## src/rtl/sram_access_seq.sv

```systemverilog
`default_nettype none
// ============================================================================
// Module   : sram_access_seq
// Brief    : AVR command front end for the SRAM bridge: address register with
//            auto-increment and timed active-low we_n/oe_n access strobes.
// Revision : 1.0  initial release
// ============================================================================
module sram_access_seq #(
    parameter int AWIDTH = 21,
    parameter int SETUP  = 1,
    parameter int PULSE  = 3
) (
    input  logic              clk,
    input  logic              reset,
    input  logic              cmd_valid,
    input  logic [2:0]        cmd,
    input  logic [7:0]        cmd_data,
    output logic              busy,
    output logic              done,
    output logic [AWIDTH-1:0] sram_addr,
    output logic              we_n,
    output logic              oe_n,
    output logic              auto_inc
);

    localparam logic [3:0] c_st_idle   = 4'b0001;
    localparam logic [3:0] c_st_setup  = 4'b0010;
    localparam logic [3:0] c_st_strobe = 4'b0100;
    localparam logic [3:0] c_st_hold   = 4'b1000;

    localparam logic [2:0] c_cmd_load_lo  = 3'd0;
    localparam logic [2:0] c_cmd_load_mid = 3'd1;
    localparam logic [2:0] c_cmd_load_hi  = 3'd2;
    localparam logic [2:0] c_cmd_read     = 3'd3;
    localparam logic [2:0] c_cmd_write    = 3'd4;
    localparam logic [2:0] c_cmd_inc_on   = 3'd5;
    localparam logic [2:0] c_cmd_inc_off  = 3'd6;

    // Counter holds remaining cycles minus one, so max(SETUP,PULSE)-1 must fit.
    localparam int c_cmax = (SETUP > PULSE) ? SETUP : PULSE;
    localparam int c_cw   = (c_cmax > 1) ? $clog2(c_cmax) : 1;
    localparam logic [c_cw-1:0] c_setup_ld = c_cw'(SETUP - 1);
    localparam logic [c_cw-1:0] c_pulse_ld = c_cw'(PULSE - 1);

    logic [3:0]      r_state;
    logic [c_cw-1:0] r_cnt;
    logic            r_is_write;
    logic            w_accept;

    assign w_accept = cmd_valid && !busy && (r_state == c_st_idle);

    always_ff @(posedge clk) begin
        if (reset) begin
            r_state    <= c_st_idle;
            r_cnt      <= '0;
            r_is_write <= 1'b0;
            busy       <= 1'b0;
            done       <= 1'b0;
            sram_addr  <= '0;
            we_n       <= 1'b1;
            oe_n       <= 1'b1;
            auto_inc   <= 1'b1;
        end else begin
            done <= 1'b0;
            case (r_state)
                c_st_idle: begin
                    if (w_accept) begin
                        case (cmd)
                            c_cmd_load_lo:  sram_addr[7:0]        <= cmd_data;
                            c_cmd_load_mid: sram_addr[15:8]       <= cmd_data;
                            c_cmd_load_hi:  sram_addr[AWIDTH-1:16] <= cmd_data[AWIDTH-17:0];
                            c_cmd_read, c_cmd_write: begin
                                r_is_write <= (cmd == c_cmd_write);
                                r_state    <= c_st_setup;
                                r_cnt      <= c_setup_ld;
                                busy       <= 1'b1;
                            end
                            c_cmd_inc_on:   auto_inc <= 1'b1;
                            c_cmd_inc_off:  auto_inc <= 1'b0;
                            default: ;
                        endcase
                    end
                end
                c_st_setup: begin
                    if (r_cnt == '0) begin
                        // Strobes are registered, so they fall on the STROBE entry edge.
                        r_state <= c_st_strobe;
                        r_cnt   <= c_pulse_ld;
                        we_n    <= ~r_is_write;
                        oe_n    <= r_is_write;
                    end else begin
                        r_cnt <= r_cnt - 1'b1;
                    end
                end
                c_st_strobe: begin
                    if (r_cnt == '0) begin
                        r_state <= c_st_hold;
                        r_cnt   <= '0;
                        we_n    <= 1'b1;
                        oe_n    <= 1'b1;
                    end else begin
                        r_cnt <= r_cnt - 1'b1;
                    end
                end
                c_st_hold: begin
                    r_state <= c_st_idle;
                    r_cnt   <= '0;
                    busy    <= 1'b0;
                    done    <= 1'b1;
                    if (auto_inc)
                        sram_addr <= sram_addr + AWIDTH'(1);
                end
                default: begin
                    r_state <= c_st_idle;
                    r_cnt   <= '0;
                    busy    <= 1'b0;
                    we_n    <= 1'b1;
                    oe_n    <= 1'b1;
                end
            endcase
        end
    end

endmodule
`default_nettype wire

```

## config.mk

```make
export PLATFORM = asap7
export DESIGN_NAME = sram_access_seq
export DESIGN_NICKNAME = d
export VERILOG_FILES = /design/src/rtl/sram_access_seq.sv
export SDC_FILE = /design/constraint.sdc
export NUM_CORES = 1
export LEC_CHECK = 0
export BUFFER_PORTS_ARGS = -buffer_cell BUFx2_ASAP7_75t_R
export CORE_ASPECT_RATIO = 1.5
export CORE_MARGIN = 2
export CORE_UTILIZATION = 40
export CORNER = TC
export CTS_CLUSTER_DIAMETER = 8
export CTS_CLUSTER_SIZE = 20
export DETAILED_ROUTE_END_ITERATION = 7
export MAX_ROUTING_LAYER = M5
export PLACE_DENSITY = 0.66
export SLEW_MARGIN = 20
export SYNTH_ARGS = -nofsm -noshare
export SYNTH_HDL_FRONTEND = slang
export SYNTH_SLANG_ARGS = --single-unit
```

## constraint.sdc

```tcl
# times in ps, capacitances in fF
create_clock -name clk -period 300 [get_ports clk]
set_input_delay 60 -clock clk [delete_from_list [all_inputs] [get_ports clk]]
set_output_delay 60 -clock clk [all_outputs]
set_load 3 [all_outputs]
```

* Word level (Yosys, flattened, before mapping)
Cells that the tools add are included.
Cells by class: bitwise logic cells 3, reductions and logical operators 19, mux-type cells 26, $add $sub $neg 2, equal/unequal tests 18
Operators with widths (number):
- 2-to-1 mux 21 bit | 2
- one-hot mux 21 bit (2 select lines) | 1
- adder 21 x 1 -> 21 bit (second input constant) | 1
- 2-to-1 mux 4 bit | 4
- 2-to-1 mux 8 bit | 2
- AND reduction 4 bit | 4
- one-hot mux 4 bit (3 select lines) | 1
- AND reduction 3 bit | 4
- == test 3 bit (second input constant) | 3
- 2-to-1 mux 2 bit | 4
- inequality test 2 x 1 -> 1 bit (second input constant) | 4
- inequality test 2 bit (second input constant) | 4
- == test 3 x 2 -> 1 bit (second input constant) | 2
- 2-to-1 mux 1 bit | 6
- one-hot mux 1 bit (3 select lines) | 2
- one-hot mux 2 bit (3 select lines) | 1
- OR reduction 2 bit | 3
- 2-to-1 mux 5 bit | 1
- == test 4 x 1 -> 1 bit (second input constant) | 1
- == test 4 x 2 -> 1 bit (second input constant) | 1
- == test 4 x 3 -> 1 bit (second input constant) | 1
- == test 4 bit (second input constant) | 1
- one-hot mux 1 bit (2 select lines) | 2
- nonzero test 2 bit | 2
- other kinds (8) | 11
Storage, ports and cells: input bits 14, register bits after elaboration 33

* Longest topological paths before layout
Gate-level depths: netlist of run 1.
depth in word-level cells 5, depth in mapped cells 7, mapped depth without buffers 6

* Worst setup path before layout of run 1
OpenSTA, ideal clock, no wires.
kind flip-flop to flip-flop, start register sram_addr[13], end register sram_addr[20], library setup time 20.3 ps, period minus slack after synthesis 305.8 ps, path slack -5.8 ps, cell stages (with the launch flop) 7, arrival time 285.5 ps, path buffers 0, required time 279.7 ps, cell sequence DFFHQNx1 > OR5x1 > OR5x1 > OR5x1 > INVx1 > AO21x1 > AO32x2
Between the ends: cells in the longest elaborated chain, start to end 3
Ends and longest elaborated chain:
- start, declared | line 20 | output logic [AWIDTH-1:0] sram_addr,
- start signal, assigned | line 70 | c_cmd_load_mid: sram_addr[15:8] <= cmd_data;
- start signal, assigned by index | line 71 | c_cmd_load_hi: sram_addr[AWIDTH-1:16] <= cmd_data[AWIDTH-17:0];
- start signal, assigned | line 111 | sram_addr <= sram_addr + AWIDTH'(1);
- adder 21 x 1 -> 21 bit | line 111
- 2-to-1 mux 21 bit | line 110 | if (auto_inc)
- one-hot mux 21 bit (2 select lines) | line 65 | case (r_state)
Every way passes these cells. The select of a mux whose other input is x is not followed. A chain may end at the register's enable or synchronous reset.

* Worst setup path after layout of run 1
start register sram_addr[1], end register sram_addr[15]
Same word-level chain as after synthesis.

==> impl_results.html, run 1 <==
<table>
<tr><th>Metric</th><th>Value</th></tr>
<tr><th colspan="2">Routing</th></tr>
<tr><td>Number of DRC markers in iteration 0</td><td>between 40 and 50</td></tr>
<tr><td>Final Routed Wirelength</td><td>about 750 µm</td></tr>
<tr><td>Routed length on M2</td><td>246 µm</td></tr>
<tr><td>Total number of vias</td><td>2600</td></tr>
<tr><td>Post-DR vias/cell</td><td>6.50</td></tr>
<tr><td>Routed wire per std cell</td><td>1.87 µm</td></tr>
<tr><td>First drt pass iteration count</td><td>2</td></tr>
<tr><td>Total M3 wirelength after detailed routing</td><td>395 µm</td></tr>
<tr><td>DRC violations left</td><td>0</td></tr>
<tr><td>M4 wirelength from detailed routing</td><td>between 60 and 70 µm</td></tr>
<tr><td>Number of nets with antenna violations after detailed routing</td><td>0</td></tr>
<tr><th colspan="2">Cells and area</th></tr>
<tr><td>Final cell area excluding filler cells</td><td>37.1 µm²</td></tr>
<tr><td>Antenna Cells</td><td>0</td></tr>
<tr><td>Growth of design area from synthesis to finish</td><td>23.5%</td></tr>
<tr><td>Count of placed standard cells in the final layout, fillers left out</td><td>400</td></tr>
<tr><td>Share of the core filled with cells in the final layout</td><td>between 50% and 60%</td></tr>
<tr><td>Post-layout nets</td><td>approximately 340</td></tr>
<tr><td>Share of final-layout standard cells stronger than drive strength 1</td><td>~33%</td></tr>
<tr><th colspan="2">Synthesis</th></tr>
<tr><td>Sequential-to-total area share from yosys stat</td><td>32.1%</td></tr>
<tr><td>Post-synth net total</td><td>278</td></tr>
<tr><td>Synthesis Warnings</td><td>1</td></tr>
<tr><td>Netlist Area Pre-Place</td><td>about 30 µm²</td></tr>
<tr><td>Gate count after technology mapping</td><td>264</td></tr>
<tr><td>Per-instance average area after synthesis</td><td>approximately 0.11 µm²</td></tr>
<tr><td>Number of synthesized register bits</td><td>33</td></tr>
<tr><td>Count of cell types in the netlist</td><td>28</td></tr>
<tr><th colspan="2">Die</th></tr>
<tr><td>Initial Util</td><td>about two fifths</td></tr>
<tr><td>Site row count</td><td>38</td></tr>
<tr><td>Vertical extent of the die</td><td>between 10 and 15 µm</td></tr>
<tr><td>Die ar.</td><td>approximately 160 µm²</td></tr>
<tr><td>Core area</td><td>around 71 µm²</td></tr>
<tr><td>I/O pins</td><td>40</td></tr>
<tr><td>Width of the die</td><td>around 11 µm</td></tr>
<tr><th colspan="2">Clock tree</th></tr>
<tr><td>Post-CTS Hold Buffers</td><td>0</td></tr>
<tr><td>Clock insertion delay at the later pin of the skew report</td><td>52 ps</td></tr>
<tr><td>Post-cts sizing count</td><td>0</td></tr>
<tr><td>Clock H-tree levels</td><td>2</td></tr>
<tr><td>Number of buffers created by CTS</td><td>5</td></tr>
<tr><td>Master cell of the clock root buffer</td><td>BUFx2_ASAP7_75t_R</td></tr>
<tr><td>CTS tree</td><td>built</td></tr>
<tr><td>Total number of clock tree sinks</td><td>33</td></tr>
<tr><td>Clock buffer depth</td><td>2</td></tr>
<tr><td>Worst-path clk slew</td><td>roughly 30 ps</td></tr>
<tr><th colspan="2">Placement</th></tr>
<tr><td>Instance area after placement</td><td>36.4 µm²</td></tr>
<tr><td>Count of port buffers added during placement</td><td>39</td></tr>
<tr><td>Cell count after placement</td><td>392</td></tr>
<tr><td>DP HPWL</td><td>~600 µm</td></tr>
<tr><td>Last weighted congestion value of the routability-driven placer</td><td>0.602</td></tr>
<tr><td>Dpl ws</td><td>10.6 ps</td></tr>
<tr><th colspan="2">STA</th></tr>
<tr><td>Finish-stage setup viols</td><td>0</td></tr>
<tr><td>Final hold violation count</td><td>0</td></tr>
<tr><td>Smallest setup slack after layout</td><td>approximately 6.7 ps</td></tr>
<tr><td>Min cycle time layout</td><td>293 ps</td></tr>
<tr><td>Worst clock skew</td><td>approximately 4.5 ps</td></tr>
<tr><td>Final hold slack</td><td>34.2 ps</td></tr>
<tr><td>Pin slew with the least headroom to its limit</td><td>between 80 and 90 ps</td></tr>
<tr><td>Unrepaired setup endpoints after global routing</td><td>false</td></tr>
<tr><td>Maximum frequency from static timing analysis</td><td>approximately 3400 MHz</td></tr>
<tr><td>Period Utilization, post-route</td><td>97.8%</td></tr>
<tr><td>Setup_tns</td><td>0 ps</td></tr>
<tr><td>Max-slew violation count</td><td>0</td></tr>
<tr><td>Worst rel slew slack</td><td>74.5%</td></tr>
<tr><th colspan="2">Critical path</th></tr>
<tr><td>Path type of the worst setup path</td><td>reg -&gt; reg</td></tr>
<tr><td>Required arrival time at the worst endpoint</td><td>approximately 340 ps</td></tr>
<tr><td>Crit end category</td><td>flip-flop</td></tr>
<tr><td>Arrival time reported for the critical path endpoint</td><td>approximately 330 ps</td></tr>
<tr><td>Startpoint Class</td><td>flip-flop</td></tr>
<tr><td>Highest fanout seen on the critical path</td><td>5</td></tr>
<tr><td>Reg2reg setup slack</td><td>roughly 6.7 ps</td></tr>
<tr><th colspan="2">Global routing</th></tr>
<tr><td>M4 Track Usage GR</td><td>~2.1%</td></tr>
<tr><td>Most used routing layer</td><td>M3</td></tr>
<tr><td>Vias in the first global route</td><td>2481</td></tr>
<tr><td>Pin count of the biggest net entering global routing</td><td>23</td></tr>
<tr><td>M2 Usage GRT</td><td>about 9.9%</td></tr>
<tr><td>Wire length of the first global-routing pass</td><td>roughly 1.2 mm</td></tr>
<tr><td>GR Util All Layers</td><td>roughly 7.4%</td></tr>
<tr><td>Overall overflow remaining after global route</td><td>0</td></tr>
<tr><td>M3 demand-to-capacity share in global routing</td><td>about an eighth</td></tr>
<tr><th colspan="2">Power and ir drop</th></tr>
<tr><td>Static leakage power</td><td>~36 nW</td></tr>
<tr><td>Pwr dens</td><td>7020 nW/µm²</td></tr>
<tr><td>Overall power of the completed layout</td><td>~260 µW</td></tr>
<tr><td>Worst ir drop on vdd</td><td>1.90 mV</td></tr>
<tr><th colspan="2">Status</th></tr>
<tr><td>Run status</td><td>finished, final reports clean</td></tr>
<tr><th colspan="2">Worst hold path</th></tr>
<tr><td>Worst hold path class</td><td>in -&gt; reg</td></tr>
<tr><th colspan="2">Flow run</th></tr>
<tr><td>Max-cap check violation count</td><td>0</td></tr>
</table>
## area by class of cell
class	count	area [µm²]
Inverter	44	1.92
Sequential cell	33	9.62
Clock buffer	7	0.554
Fill cell	422	34.4
Tap cell	76	2.22
Timing Repair Buffer	65	5.18
Multi-Input combinational cell	175	17.6
## state kept, by name (all words and copies together) (netlist names)
signal	cells
auto_inc	1
r_cnt	2
sram_addr	21
we_n	1
r_state	4
oe_n	1
busy	1
r_is_write	1
done	1
## cells in the final DEF, fill, tap and decap left out, drive strengths merged, types with 2 or more instances in the layout
master and n:
AND4 4, AO221 2, AND2 10, AOI21 9, OR5 6, OR4 8
DFFHQN 33, OA211 5, OAI22 3, OR2 7, NOR2 11, OR3 18
AOI221 3, AND3 7, AO21 41, NAND2 14, OA21 7, OAI21 7
OA22 2, INV 44, AO32 8, BUF 72
## cell usage after synthesis, drive strengths merged
| cell type | number | area share, % |
|---|---|---|
| OAI21 | 7 | 2.7 |
| OR4 | 8 | 2.8 |
| AND3 | 7 | 2.0 |
| AOI221 | 3 | 2.0 |
| AO221 | 2 | 0.97 |
| OR5 | 6 | 2.3 |
| AND4 | 4 | 1.4 |
| OA21 | 7 | 2.4 |
| BUF | 12 | 3.0 |
| AOI21 | 9 | 3.5 |
| OR3 | 18 | 5.2 |
| OAI22 | 3 | 1.5 |
| AO32 | 8 | 3.2 |
| OA211 | 5 | 1.9 |
| AOI22 | 1 | 0.49 |
| AO22 | 1 | 0.44 |
| AND2 | 10 | 2.9 |
| NOR2 | 11 | 3.2 |
| OR2 | 7 | 2.0 |
| DFFHQN | 33 | 32 |
| INV | 44 | 6.4 |
| OA22 | 2 | 0.97 |
| XOR2 | 1 | 0.53 |
| NAND2 | 14 | 4.1 |
| AO21 | 41 | 12 |
## where the power goes
| group | switching [mW] | internal (mW) | leakage [nW] | total [mW] |
|---|---|---|---|---|
| sequential | 0.00413 | 0.136 | 7.23 | 0.140 |
| combinational | 0.0283 | 0.0229 | 27.7 | 0.0513 |
| clock | 0.0427 | 0.0263 | 0.546 | 0.0690 |
| total | 0.0751 | 0.185 | 35.5 | 0.260 |
## routing by layer
layer	up-vias	share of wire [%]
M7	-	0
M6	0	0
M2	1377	33
M3	142	53
M4	33	8.7
M5	0	5.4
M1	1048	-
## worst paths after layout
path / from / to / cells past startpoint
max: sram_addr[1]$_SDFFE_PP0P_ / sram_addr[15]$_SDFFE_PP0P_ / 6
min: cmd[1] / auto_inc$_SDFFE_PP1P_ / 3
max reg2reg: sram_addr[1]$_SDFFE_PP0P_ / sram_addr[15]$_SDFFE_PP0P_ / 6
min reg2reg: r_cnt[1]$_SDFFE_PP0P_ / r_state[3]$_SDFFE_PP0P_ / 1
## logic make-up (layout without fill, tap and decap cells)
logic type,Yosys count,count (layout),share of synthesized area (%)
AOI/OAI and AO/OA,89,89,32.0
buffers and inverters,56,116,9.38
xor gates and xnor gates,1,1,0.534
and+or+nand+nor,85,85,26.0
DFF,33,33,32.1
## critical path: stages, from the launching register on
cell	delay (ps)
DFFHQNx1_ASAP7_75t_R	61
OR5x1_ASAP7_75t_R	64
OR5x1_ASAP7_75t_R	65
OR3x1_ASAP7_75t_R	34
AO21x1_ASAP7_75t_R	20
AO221x1_ASAP7_75t_R	28
INVx1_ASAP7_75t_R	9
## what timing repair did
item / in CTS / in global routing
setup buffers: 0 / 1
setup endpoints to repair: 0 / 2
hold endpoints to repair: 0 / 0
(Power assumes the default switching activity.)
==> run 2: changes to the inputs <==
Settings changed: PLACE_DENSITY 0.66 to 0.71.
==> run 2 against run 1 <==
Combinational power grew 2%; clock-buffer cell count is 1 higher; via count decreased by 1.0%; flip-flop and latch count stayed put; total power rose by 8.0%; largest cell class unchanged.
==> impl_results.html, run 2 (same netlist as run 1, synthesis figures left out) <==
<table>
<tr><th>Metric</th><th>Value</th></tr>
<tr><th colspan="2">Status</th></tr>
<tr><td>Run status</td><td>finished, final reports clean</td></tr>
<tr><th colspan="2">Global routing</th></tr>
<tr><td>GR Util All Layers</td><td>roughly 7.3%</td></tr>
<tr><td>Pin count of the biggest net entering global routing</td><td>33</td></tr>
<tr><td>Vias in the first global route</td><td>around 2.5k</td></tr>
<tr><td>Overall overflow remaining after global route</td><td>0</td></tr>
<tr><td>Wire length of the first global-routing pass</td><td>between 1 and 1.5 mm</td></tr>
<tr><th colspan="2">Worst hold path</th></tr>
<tr><td>Worst hold path class</td><td>in -&gt; reg</td></tr>
<tr><td>Worst hold path depth</td><td>3</td></tr>
<tr><th colspan="2">Cells and area</th></tr>
<tr><td>Post-layout nets</td><td>~340</td></tr>
<tr><td>Share of final-layout standard cells stronger than drive strength 1</td><td>between 30% and 40%</td></tr>
<tr><td>Final cell area excluding filler cells</td><td>37.4 µm²</td></tr>
<tr><td>Largest registers</td><td>sram_addr (21), r_state (4), r_cnt (2)</td></tr>
<tr><td>Share of the core filled with cells in the final layout</td><td>52.3%</td></tr>
<tr><td>Antenna Cells</td><td>0</td></tr>
<tr><td>Register ranked first by flip-flop count</td><td>sram_addr</td></tr>
<tr><td>Fillcell total</td><td>between 400 and 500</td></tr>
<tr><td>Number of flip-flops in the largest register</td><td>21</td></tr>
<tr><td>Growth of design area from synthesis to finish</td><td>24.5%</td></tr>
<tr><td>Count of placed standard cells in the final layout, fillers left out</td><td>approximately 400</td></tr>
<tr><td>Leading cell types in the layout, fill and taps excluded</td><td>44 x INVx1_ASAP7_75t_R, 44 x BUFx2_ASAP7_75t_R, 41 x AO21x1_ASAP7_75t_R</td></tr>
<tr><th colspan="2">Power and ir drop</th></tr>
<tr><td>Overall power of the completed layout</td><td>approximately 280 µW</td></tr>
<tr><td>Worst ir drop on vdd</td><td>1.58 mV</td></tr>
<tr><td>Static leakage power</td><td>~36 nW</td></tr>
<tr><td>Pwr dens</td><td>roughly 7500 nW/µm²</td></tr>
<tr><th colspan="2">Critical path</th></tr>
<tr><td>Cell chain of the critical path</td><td>NAND2x1, OR5x1, OR3x1, OA21x2, AO21x1, AO32x2</td></tr>
<tr><td>Highest fanout seen on the critical path</td><td>6</td></tr>
<tr><td>Path type of the worst setup path</td><td>reg -&gt; reg</td></tr>
<tr><td>R2R depth</td><td>6</td></tr>
<tr><td>Arrival time reported for the critical path endpoint</td><td>342 ps</td></tr>
<tr><td>WP buf/inv</td><td>0</td></tr>
<tr><td>Startpoint Class</td><td>flip-flop</td></tr>
<tr><td>Slowest cell on the critical path</td><td>DFFHQNx1_ASAP7_75t_R</td></tr>
<tr><td>Crit end category</td><td>flip-flop</td></tr>
<tr><td>Required arrival time at the worst endpoint</td><td>approximately 350 ps</td></tr>
<tr><td>Family with the most delay on the worst path</td><td>simple AND/OR/NAND/NOR gates</td></tr>
<tr><td>Crit path largest cell delay</td><td>76 ps</td></tr>
<tr><td>Critical Path Stages</td><td>6</td></tr>
<tr><th colspan="2">Placement</th></tr>
<tr><td>Cell count after placement</td><td>392</td></tr>
<tr><td>Dpl ws</td><td>between 6 and 7 ps</td></tr>
<tr><td>Instance area after placement</td><td>approximately 36 µm²</td></tr>
<tr><td>DP HPWL</td><td>just under 600 µm</td></tr>
<tr><td>Count of port buffers added during placement</td><td>39</td></tr>
<tr><td>Last weighted congestion value of the routability-driven placer</td><td>around 0.61</td></tr>
<tr><th colspan="2">STA</th></tr>
<tr><td>Unrepaired setup endpoints after global routing</td><td>false</td></tr>
<tr><td>Final hold violation count</td><td>0</td></tr>
<tr><td>Final hold slack</td><td>between 30 and 40 ps</td></tr>
<tr><td>Maximum frequency from static timing analysis</td><td>~3400 MHz</td></tr>
<tr><td>Finish-stage setup viols</td><td>0</td></tr>
<tr><td>Pin slew with the least headroom to its limit</td><td>roughly 110 ps</td></tr>
<tr><td>Worst rel slew slack</td><td>between 60% and 70%</td></tr>
<tr><td>Worst clock skew</td><td>between 5 and 6 ps</td></tr>
<tr><td>Period Utilization, post-route</td><td>a little over nine tenths</td></tr>
<tr><td>Smallest setup slack after layout</td><td>between 8 and 9 ps</td></tr>
<tr><td>Setup_tns</td><td>0 ps</td></tr>
<tr><td>Max-slew violation count</td><td>0</td></tr>
<tr><td>Min cycle time layout</td><td>between 200 and 300 ps</td></tr>
<tr><th colspan="2">Die</th></tr>
<tr><td>Site row count</td><td>38</td></tr>
<tr><td>Core area</td><td>around 71 µm²</td></tr>
<tr><td>I/O pins</td><td>40</td></tr>
<tr><td>Initial Util</td><td>between 40% and 50%</td></tr>
<tr><td>Width of the die</td><td>~11 µm</td></tr>
<tr><td>Die ar.</td><td>about 160 µm²</td></tr>
<tr><td>Vertical extent of the die</td><td>approximately 15 µm</td></tr>
<tr><th colspan="2">Clock tree</th></tr>
<tr><td>Clock H-tree levels</td><td>2</td></tr>
<tr><td>Number of buffers created by CTS</td><td>5</td></tr>
<tr><td>Clock buffer depth</td><td>2</td></tr>
<tr><td>Total number of clock tree sinks</td><td>33</td></tr>
<tr><td>Clock insertion delay at the later pin of the skew report</td><td>around 53 ps</td></tr>
<tr><td>Worst-path clk slew</td><td>approximately 33 ps</td></tr>
<tr><td>CTS tree</td><td>built</td></tr>
<tr><td>Master cell of the clock root buffer</td><td>BUFx2_ASAP7_75t_R</td></tr>
<tr><td>Post-CTS Hold Buffers</td><td>0</td></tr>
<tr><td>Number of buffers added for setup after CTS</td><td>0</td></tr>
<tr><td>Post-cts sizing count</td><td>0</td></tr>
<tr><th colspan="2">Routing</th></tr>
<tr><td>Routed length on M2</td><td>233 µm</td></tr>
<tr><td>Number of nets with antenna violations after detailed routing</td><td>0</td></tr>
<tr><td>Total M3 wirelength after detailed routing</td><td>around 410 µm</td></tr>
<tr><td>M4 wirelength from detailed routing</td><td>62 µm</td></tr>
<tr><td>Post-DR vias/cell</td><td>6.42</td></tr>
<tr><td>Total number of vias</td><td>about 2.6k</td></tr>
<tr><td>DRC violations left</td><td>0</td></tr>
<tr><td>Final Routed Wirelength</td><td>around 740 µm</td></tr>
<tr><td>Number of DRC markers in iteration 0</td><td>42</td></tr>
<tr><td>First drt pass iteration count</td><td>3</td></tr>
<tr><td>Routed wire per std cell</td><td>roughly 1.8 µm</td></tr>
<tr><th colspan="2">Flow run</th></tr>
<tr><td>Max-cap check violation count</td><td>0</td></tr>
</table>
==> run 2: cell count changes in the layout (fill, tap and decap cells not counted), sizes merged <==
cell / previous run / this run
BUF: 72 / 73
==> run 2: final timing paths <==
kind                                              start                    endpoint  slack, ps
worst min-delay path                             cmd[1]       auto_inc$_SDFFE_PP1P_         32
worst max register to register  r_state[2]$_SDFFE_PP0P_  sram_addr[20]$_SDFFE_PP0P_          9
worst max-delay path            r_state[2]$_SDFFE_PP0P_  sram_addr[20]$_SDFFE_PP0P_          9
worst min register to register    r_cnt[1]$_SDFFE_PP0P_     r_state[3]$_SDFFE_PP0P_         60
==> run 2: final cells by class <==
| class | instances | area, µm² | area share [%] |
|---|---|---|---|
| flip-flops and latches | 33 | 9.62 | 25.8 |
| inverters | 44 | 1.92 | 5.15 |
| well taps | 76 | 2.22 | 5.93 |
| repair buffers | 65 | 5.23 | 14.0 |
| clock buffers | 8 | 0.802 | 2.15 |
| multi-input cells | 175 | 17.6 | 47.0 |
==> run 2: tightest hold or removal path: cells and delay by family <==
| family | cells | cell delay [ps] |
|---|---|---|
| AOI/OAI and AO/OA | 2 | 26 |
| buffers and inverters | 1 | 16 |
==> run 2: report_power, final <==
group          total, mW  leakage (nW)  internal, mW  switching [mW]
combinational     0.0524          28.0        0.0235          0.0289
sequential         0.139          7.23         0.136         0.00356
clock             0.0893         0.921        0.0429          0.0464
==> run 2: per-layer routing <==
metal | vias to the layer above | GRT usage (%) | part of all wire [%]
M1 | 1049 | - | -
M2 | 1371 | 9.79 | 32
M7 | - | - | 0
M6 | 0 | - | 0
M5 | 0 | 1.94 | 3.8
M3 | 128 | 13.3 | 56
M4 | 26 | 1.78 | 8.4
==> run 3: changes to the inputs <==
==> constraint.sdc (replaced) <==
# times in ps, capacitances in fF
create_clock -name clk -period 300 [get_ports clk]
set_input_delay 15 -clock clk [delete_from_list [all_inputs] [get_ports clk]]
set_output_delay 15 -clock clk [all_outputs]
set_load 3 [all_outputs]
==> run 3 against run 2 <==
Register-to-register slack hardly changed; cell area is 0.31% lower; cell count is 0.25% higher; highest routed layer unchanged; non-clock buffer count is 2 higher; clock-buffer cell count is 1 lower; total power is 6.8% lower; routed wire length is 2.2% lower; clock power is 22% lower; maximum frequency is 0.33% lower; sequential power hardly changed; first-iteration DRC count is 19% higher; global-route usage is 0.14 points lower.
==> impl_results.html, run 3 (same netlist as run 1, synthesis figures left out) <==
<table>
<tr><th>Metric</th><th>Value</th></tr>
<tr><th colspan="2">Worst hold path</th></tr>
<tr><td>Worst hold start</td><td>cmd_data[4]</td></tr>
<tr><td>Worst hold path class</td><td>in -&gt; reg</td></tr>
<tr><th colspan="2">STA</th></tr>
<tr><td>Worst clock skew</td><td>between 4 and 5 ps</td></tr>
<tr><td>Min cycle time layout</td><td>around 290 ps</td></tr>
<tr><td>Finish-stage setup viols</td><td>0</td></tr>
<tr><td>Unrepaired setup endpoints after global routing</td><td>false</td></tr>
<tr><td>Max-slew violation count</td><td>0</td></tr>
<tr><td>Pin slew with the least headroom to its limit</td><td>between 100 and 150 ps</td></tr>
<tr><td>Final hold violation count</td><td>0</td></tr>
<tr><td>Worst rel slew slack</td><td>63.0%</td></tr>
<tr><td>Maximum frequency from static timing analysis</td><td>between 3000 and 4000 MHz</td></tr>
<tr><td>Setup_tns</td><td>0 ps</td></tr>
<tr><td>Final hold slack</td><td>around 0.91 ps</td></tr>
<tr><td>Period Utilization, post-route</td><td>97.3%</td></tr>
<tr><th colspan="2">Die</th></tr>
<tr><td>Site row count</td><td>38</td></tr>
<tr><td>I/O pins</td><td>40</td></tr>
<tr><td>Vertical extent of the die</td><td>14.6 µm</td></tr>
<tr><td>Die ar.</td><td>approximately 160 µm²</td></tr>
<tr><td>Width of the die</td><td>~11 µm</td></tr>
<tr><td>Initial Util</td><td>a little over two fifths</td></tr>
<tr><td>Core area</td><td>~71 µm²</td></tr>
<tr><th colspan="2">Cells and area</th></tr>
<tr><td>Most common library cell in the layout ignoring fill and taps</td><td>BUFx2_ASAP7_75t_R</td></tr>
<tr><td>Register ranked first by flip-flop count</td><td>sram_addr</td></tr>
<tr><td>Count of placed standard cells in the final layout, fillers left out</td><td>between 400 and 500</td></tr>
<tr><td>Largest registers</td><td>sram_addr (21), r_state (4), r_cnt (2)</td></tr>
<tr><td>Post-layout nets</td><td>340</td></tr>
<tr><td>Leading cell types in the layout, fill and taps excluded</td><td>48 x BUFx2_ASAP7_75t_R, 44 x INVx1_ASAP7_75t_R, 41 x AO21x1_ASAP7_75t_R</td></tr>
<tr><td>Share of the core filled with cells in the final layout</td><td>52.1%</td></tr>
<tr><td>Growth of design area from synthesis to finish</td><td>24.1%</td></tr>
<tr><td>Number of flip-flops in the largest register</td><td>21</td></tr>
<tr><td>Share of final-layout standard cells stronger than drive strength 1</td><td>approximately 33%</td></tr>
<tr><td>Antenna Cells</td><td>0</td></tr>
<tr><th colspan="2">Status</th></tr>
<tr><td>Run status</td><td>finished, final reports clean</td></tr>
<tr><th colspan="2">Routing</th></tr>
<tr><td>Number of DRC markers in iteration 0</td><td>50</td></tr>
<tr><td>Total M3 wirelength after detailed routing</td><td>377 µm</td></tr>
<tr><td>DRC violations left</td><td>0</td></tr>
<tr><td>M4 wirelength from detailed routing</td><td>approximately 57 µm</td></tr>
<tr><td>Final Routed Wirelength</td><td>around 720 µm</td></tr>
<tr><td>Routed length on M2</td><td>between 200 and 250 µm</td></tr>
<tr><td>First drt pass iteration count</td><td>3</td></tr>
<tr><td>Total number of vias</td><td>around 2.6k</td></tr>
<tr><td>Number of nets with antenna violations after detailed routing</td><td>0</td></tr>
<tr><td>Post-DR vias/cell</td><td>between 6 and 7</td></tr>
<tr><td>Routed wire per std cell</td><td>around 1.8 µm</td></tr>
<tr><td>Top sig layer</td><td>M5</td></tr>
<tr><th colspan="2">Clock tree</th></tr>
<tr><td>Master cell of the clock root buffer</td><td>BUFx2_ASAP7_75t_R</td></tr>
<tr><td>CTS tree</td><td>built</td></tr>
<tr><td>Total number of clock tree sinks</td><td>33</td></tr>
<tr><td>Number of buffers created by CTS</td><td>5</td></tr>
<tr><td>Worst-path clk slew</td><td>about 31 ps</td></tr>
<tr><td>Clock H-tree levels</td><td>2</td></tr>
<tr><td>Clock buffer depth</td><td>2</td></tr>
<tr><td>Clock insertion delay at the later pin of the skew report</td><td>52 ps</td></tr>
<tr><th colspan="2">Critical path</th></tr>
<tr><td>Arrival time reported for the critical path endpoint</td><td>~330 ps</td></tr>
<tr><td>Startpoint Class</td><td>flip-flop</td></tr>
<tr><td>Worst setup path startpoint</td><td>sram_addr[1]$_SDFFE_PP0P_</td></tr>
<tr><td>Required arrival time at the worst endpoint</td><td>~340 ps</td></tr>
<tr><td>Slowest cell on the critical path</td><td>OR5x1_ASAP7_75t_R</td></tr>
<tr><td>Path type of the worst setup path</td><td>reg -&gt; reg</td></tr>
<tr><td>Crit end category</td><td>flip-flop</td></tr>
<tr><td>Crit path largest cell delay</td><td>64 ps</td></tr>
<tr><td>Cell chain of the critical path</td><td>OR5x1, OR5x1, OR5x1, INVx1, AO21x1, AO32x2</td></tr>
<tr><td>Highest fanout seen on the critical path</td><td>5</td></tr>
<tr><td>Origin of the critical flop-to-flop path</td><td>sram_addr[1]$_SDFFE_PP0P_</td></tr>
<tr><td>Most frequent cell on the critical path</td><td>OR5x1_ASAP7_75t_R</td></tr>
<tr><th colspan="2">Global routing</th></tr>
<tr><td>Wire length of the first global-routing pass</td><td>~1.2 mm</td></tr>
<tr><td>Pin count of the biggest net entering global routing</td><td>33</td></tr>
<tr><td>GR Util All Layers</td><td>a little over 7%</td></tr>
<tr><td>Vias in the first global route</td><td>roughly 2.4k</td></tr>
<tr><td>Overall overflow remaining after global route</td><td>0</td></tr>
<tr><th colspan="2">Power and ir drop</th></tr>
<tr><td>Worst ir drop on vdd</td><td>around 1.7 mV</td></tr>
<tr><td>Pwr dens</td><td>approximately 7000 nW/µm²</td></tr>
<tr><td>Static leakage power</td><td>35.7 nW</td></tr>
<tr><th colspan="2">Placement</th></tr>
<tr><td>Cell count after placement</td><td>a little under 400</td></tr>
<tr><td>DP HPWL</td><td>around 570 µm</td></tr>
<tr><td>Last weighted congestion value of the routability-driven placer</td><td>between 0.6 and 0.7</td></tr>
<tr><td>Count of port buffers added during placement</td><td>39</td></tr>
<tr><th colspan="2">Flow run</th></tr>
<tr><td>Max-cap check violation count</td><td>0</td></tr>
</table>
-- run 3: cell types whose count changed in the layout (fill, tap and decap cells not counted) --
cell / previous run / this run
BUFx2_ASAP7_75t_R: 44 / 48
BUFx4f_ASAP7_75t_R: 2 / 1
BUFx3_ASAP7_75t_R: 25 / 24
BUFx10_ASAP7_75t_R: 2 / 1
-- run 3: power by group --
part | switching, mW | internal [mW]
logic | 0.0287 | 0.0241
clock network | 0.0432 | 0.0263
registers | 0.00376 | 0.136
total | 0.0757 | 0.186
-- run 3: path summary, 6_finish.rpt --
| path | endpoint | slack (ps) | cells past startpoint |
|---|---|---|---|
| max | sram_addr[20]$_SDFFE_PP0P_ | 8 | 6 |
| min | sram_addr[12]$_SDFFE_PP0P_ | 0.9 | 3 |
| max reg2reg | sram_addr[20]$_SDFFE_PP0P_ | 8 | 6 |
| min reg2reg | r_state[3]$_SDFFE_PP0P_ | 60 | 1 |
-- run 3: final cells by class --
type	instances	area [µm²]
Clock buffer	7	0.554
Fill cell	432	34.2
Inverter	44	1.92
Multi-Input combinational cell	175	17.6
Sequential cell	33	9.62
Tap cell	76	2.22
Timing Repair Buffer	67	5.37
-- run 3: timing repair --
action	CTS	global route
endpoints found under the hold margin	2	1
setup endpoints to repair	0	2
hold buffers	2	1
resized for setup	0	0
setup buffers	0	2
-- run 3: through the flow --
stage / instance area [µm²] / setup WS (ps) / power (mW)
final: 37.3 / 8.02 / 0.262
after global routing: 37.3 / 3.47 / 0.269
after CTS: 37.0 / 2.35 / 0.263
after detailed placement: 36.3 / 2.63 / 0.197
after global placement: 36.3 / 6.09 / 0.197
after floorplan: 30.0 / 1.97 / 0.182
-- run 3: routing by layer --
layer | track usage [%] | vias up
M4 | 1.71 | 34
M6 | - | 0
M2 | 10.4 | 1340
M1 | - | 1052
M3 | 12.1 | 147
M7 | - | -
M5 | 2.40 | 0
-- run 3: worst max-delay path: cells and delay by family (launching register included) --
kind	cells	cell delay (ps)
compound gates	2	43
buf+inv	1	10
flops	1	59
simple gates	3	168
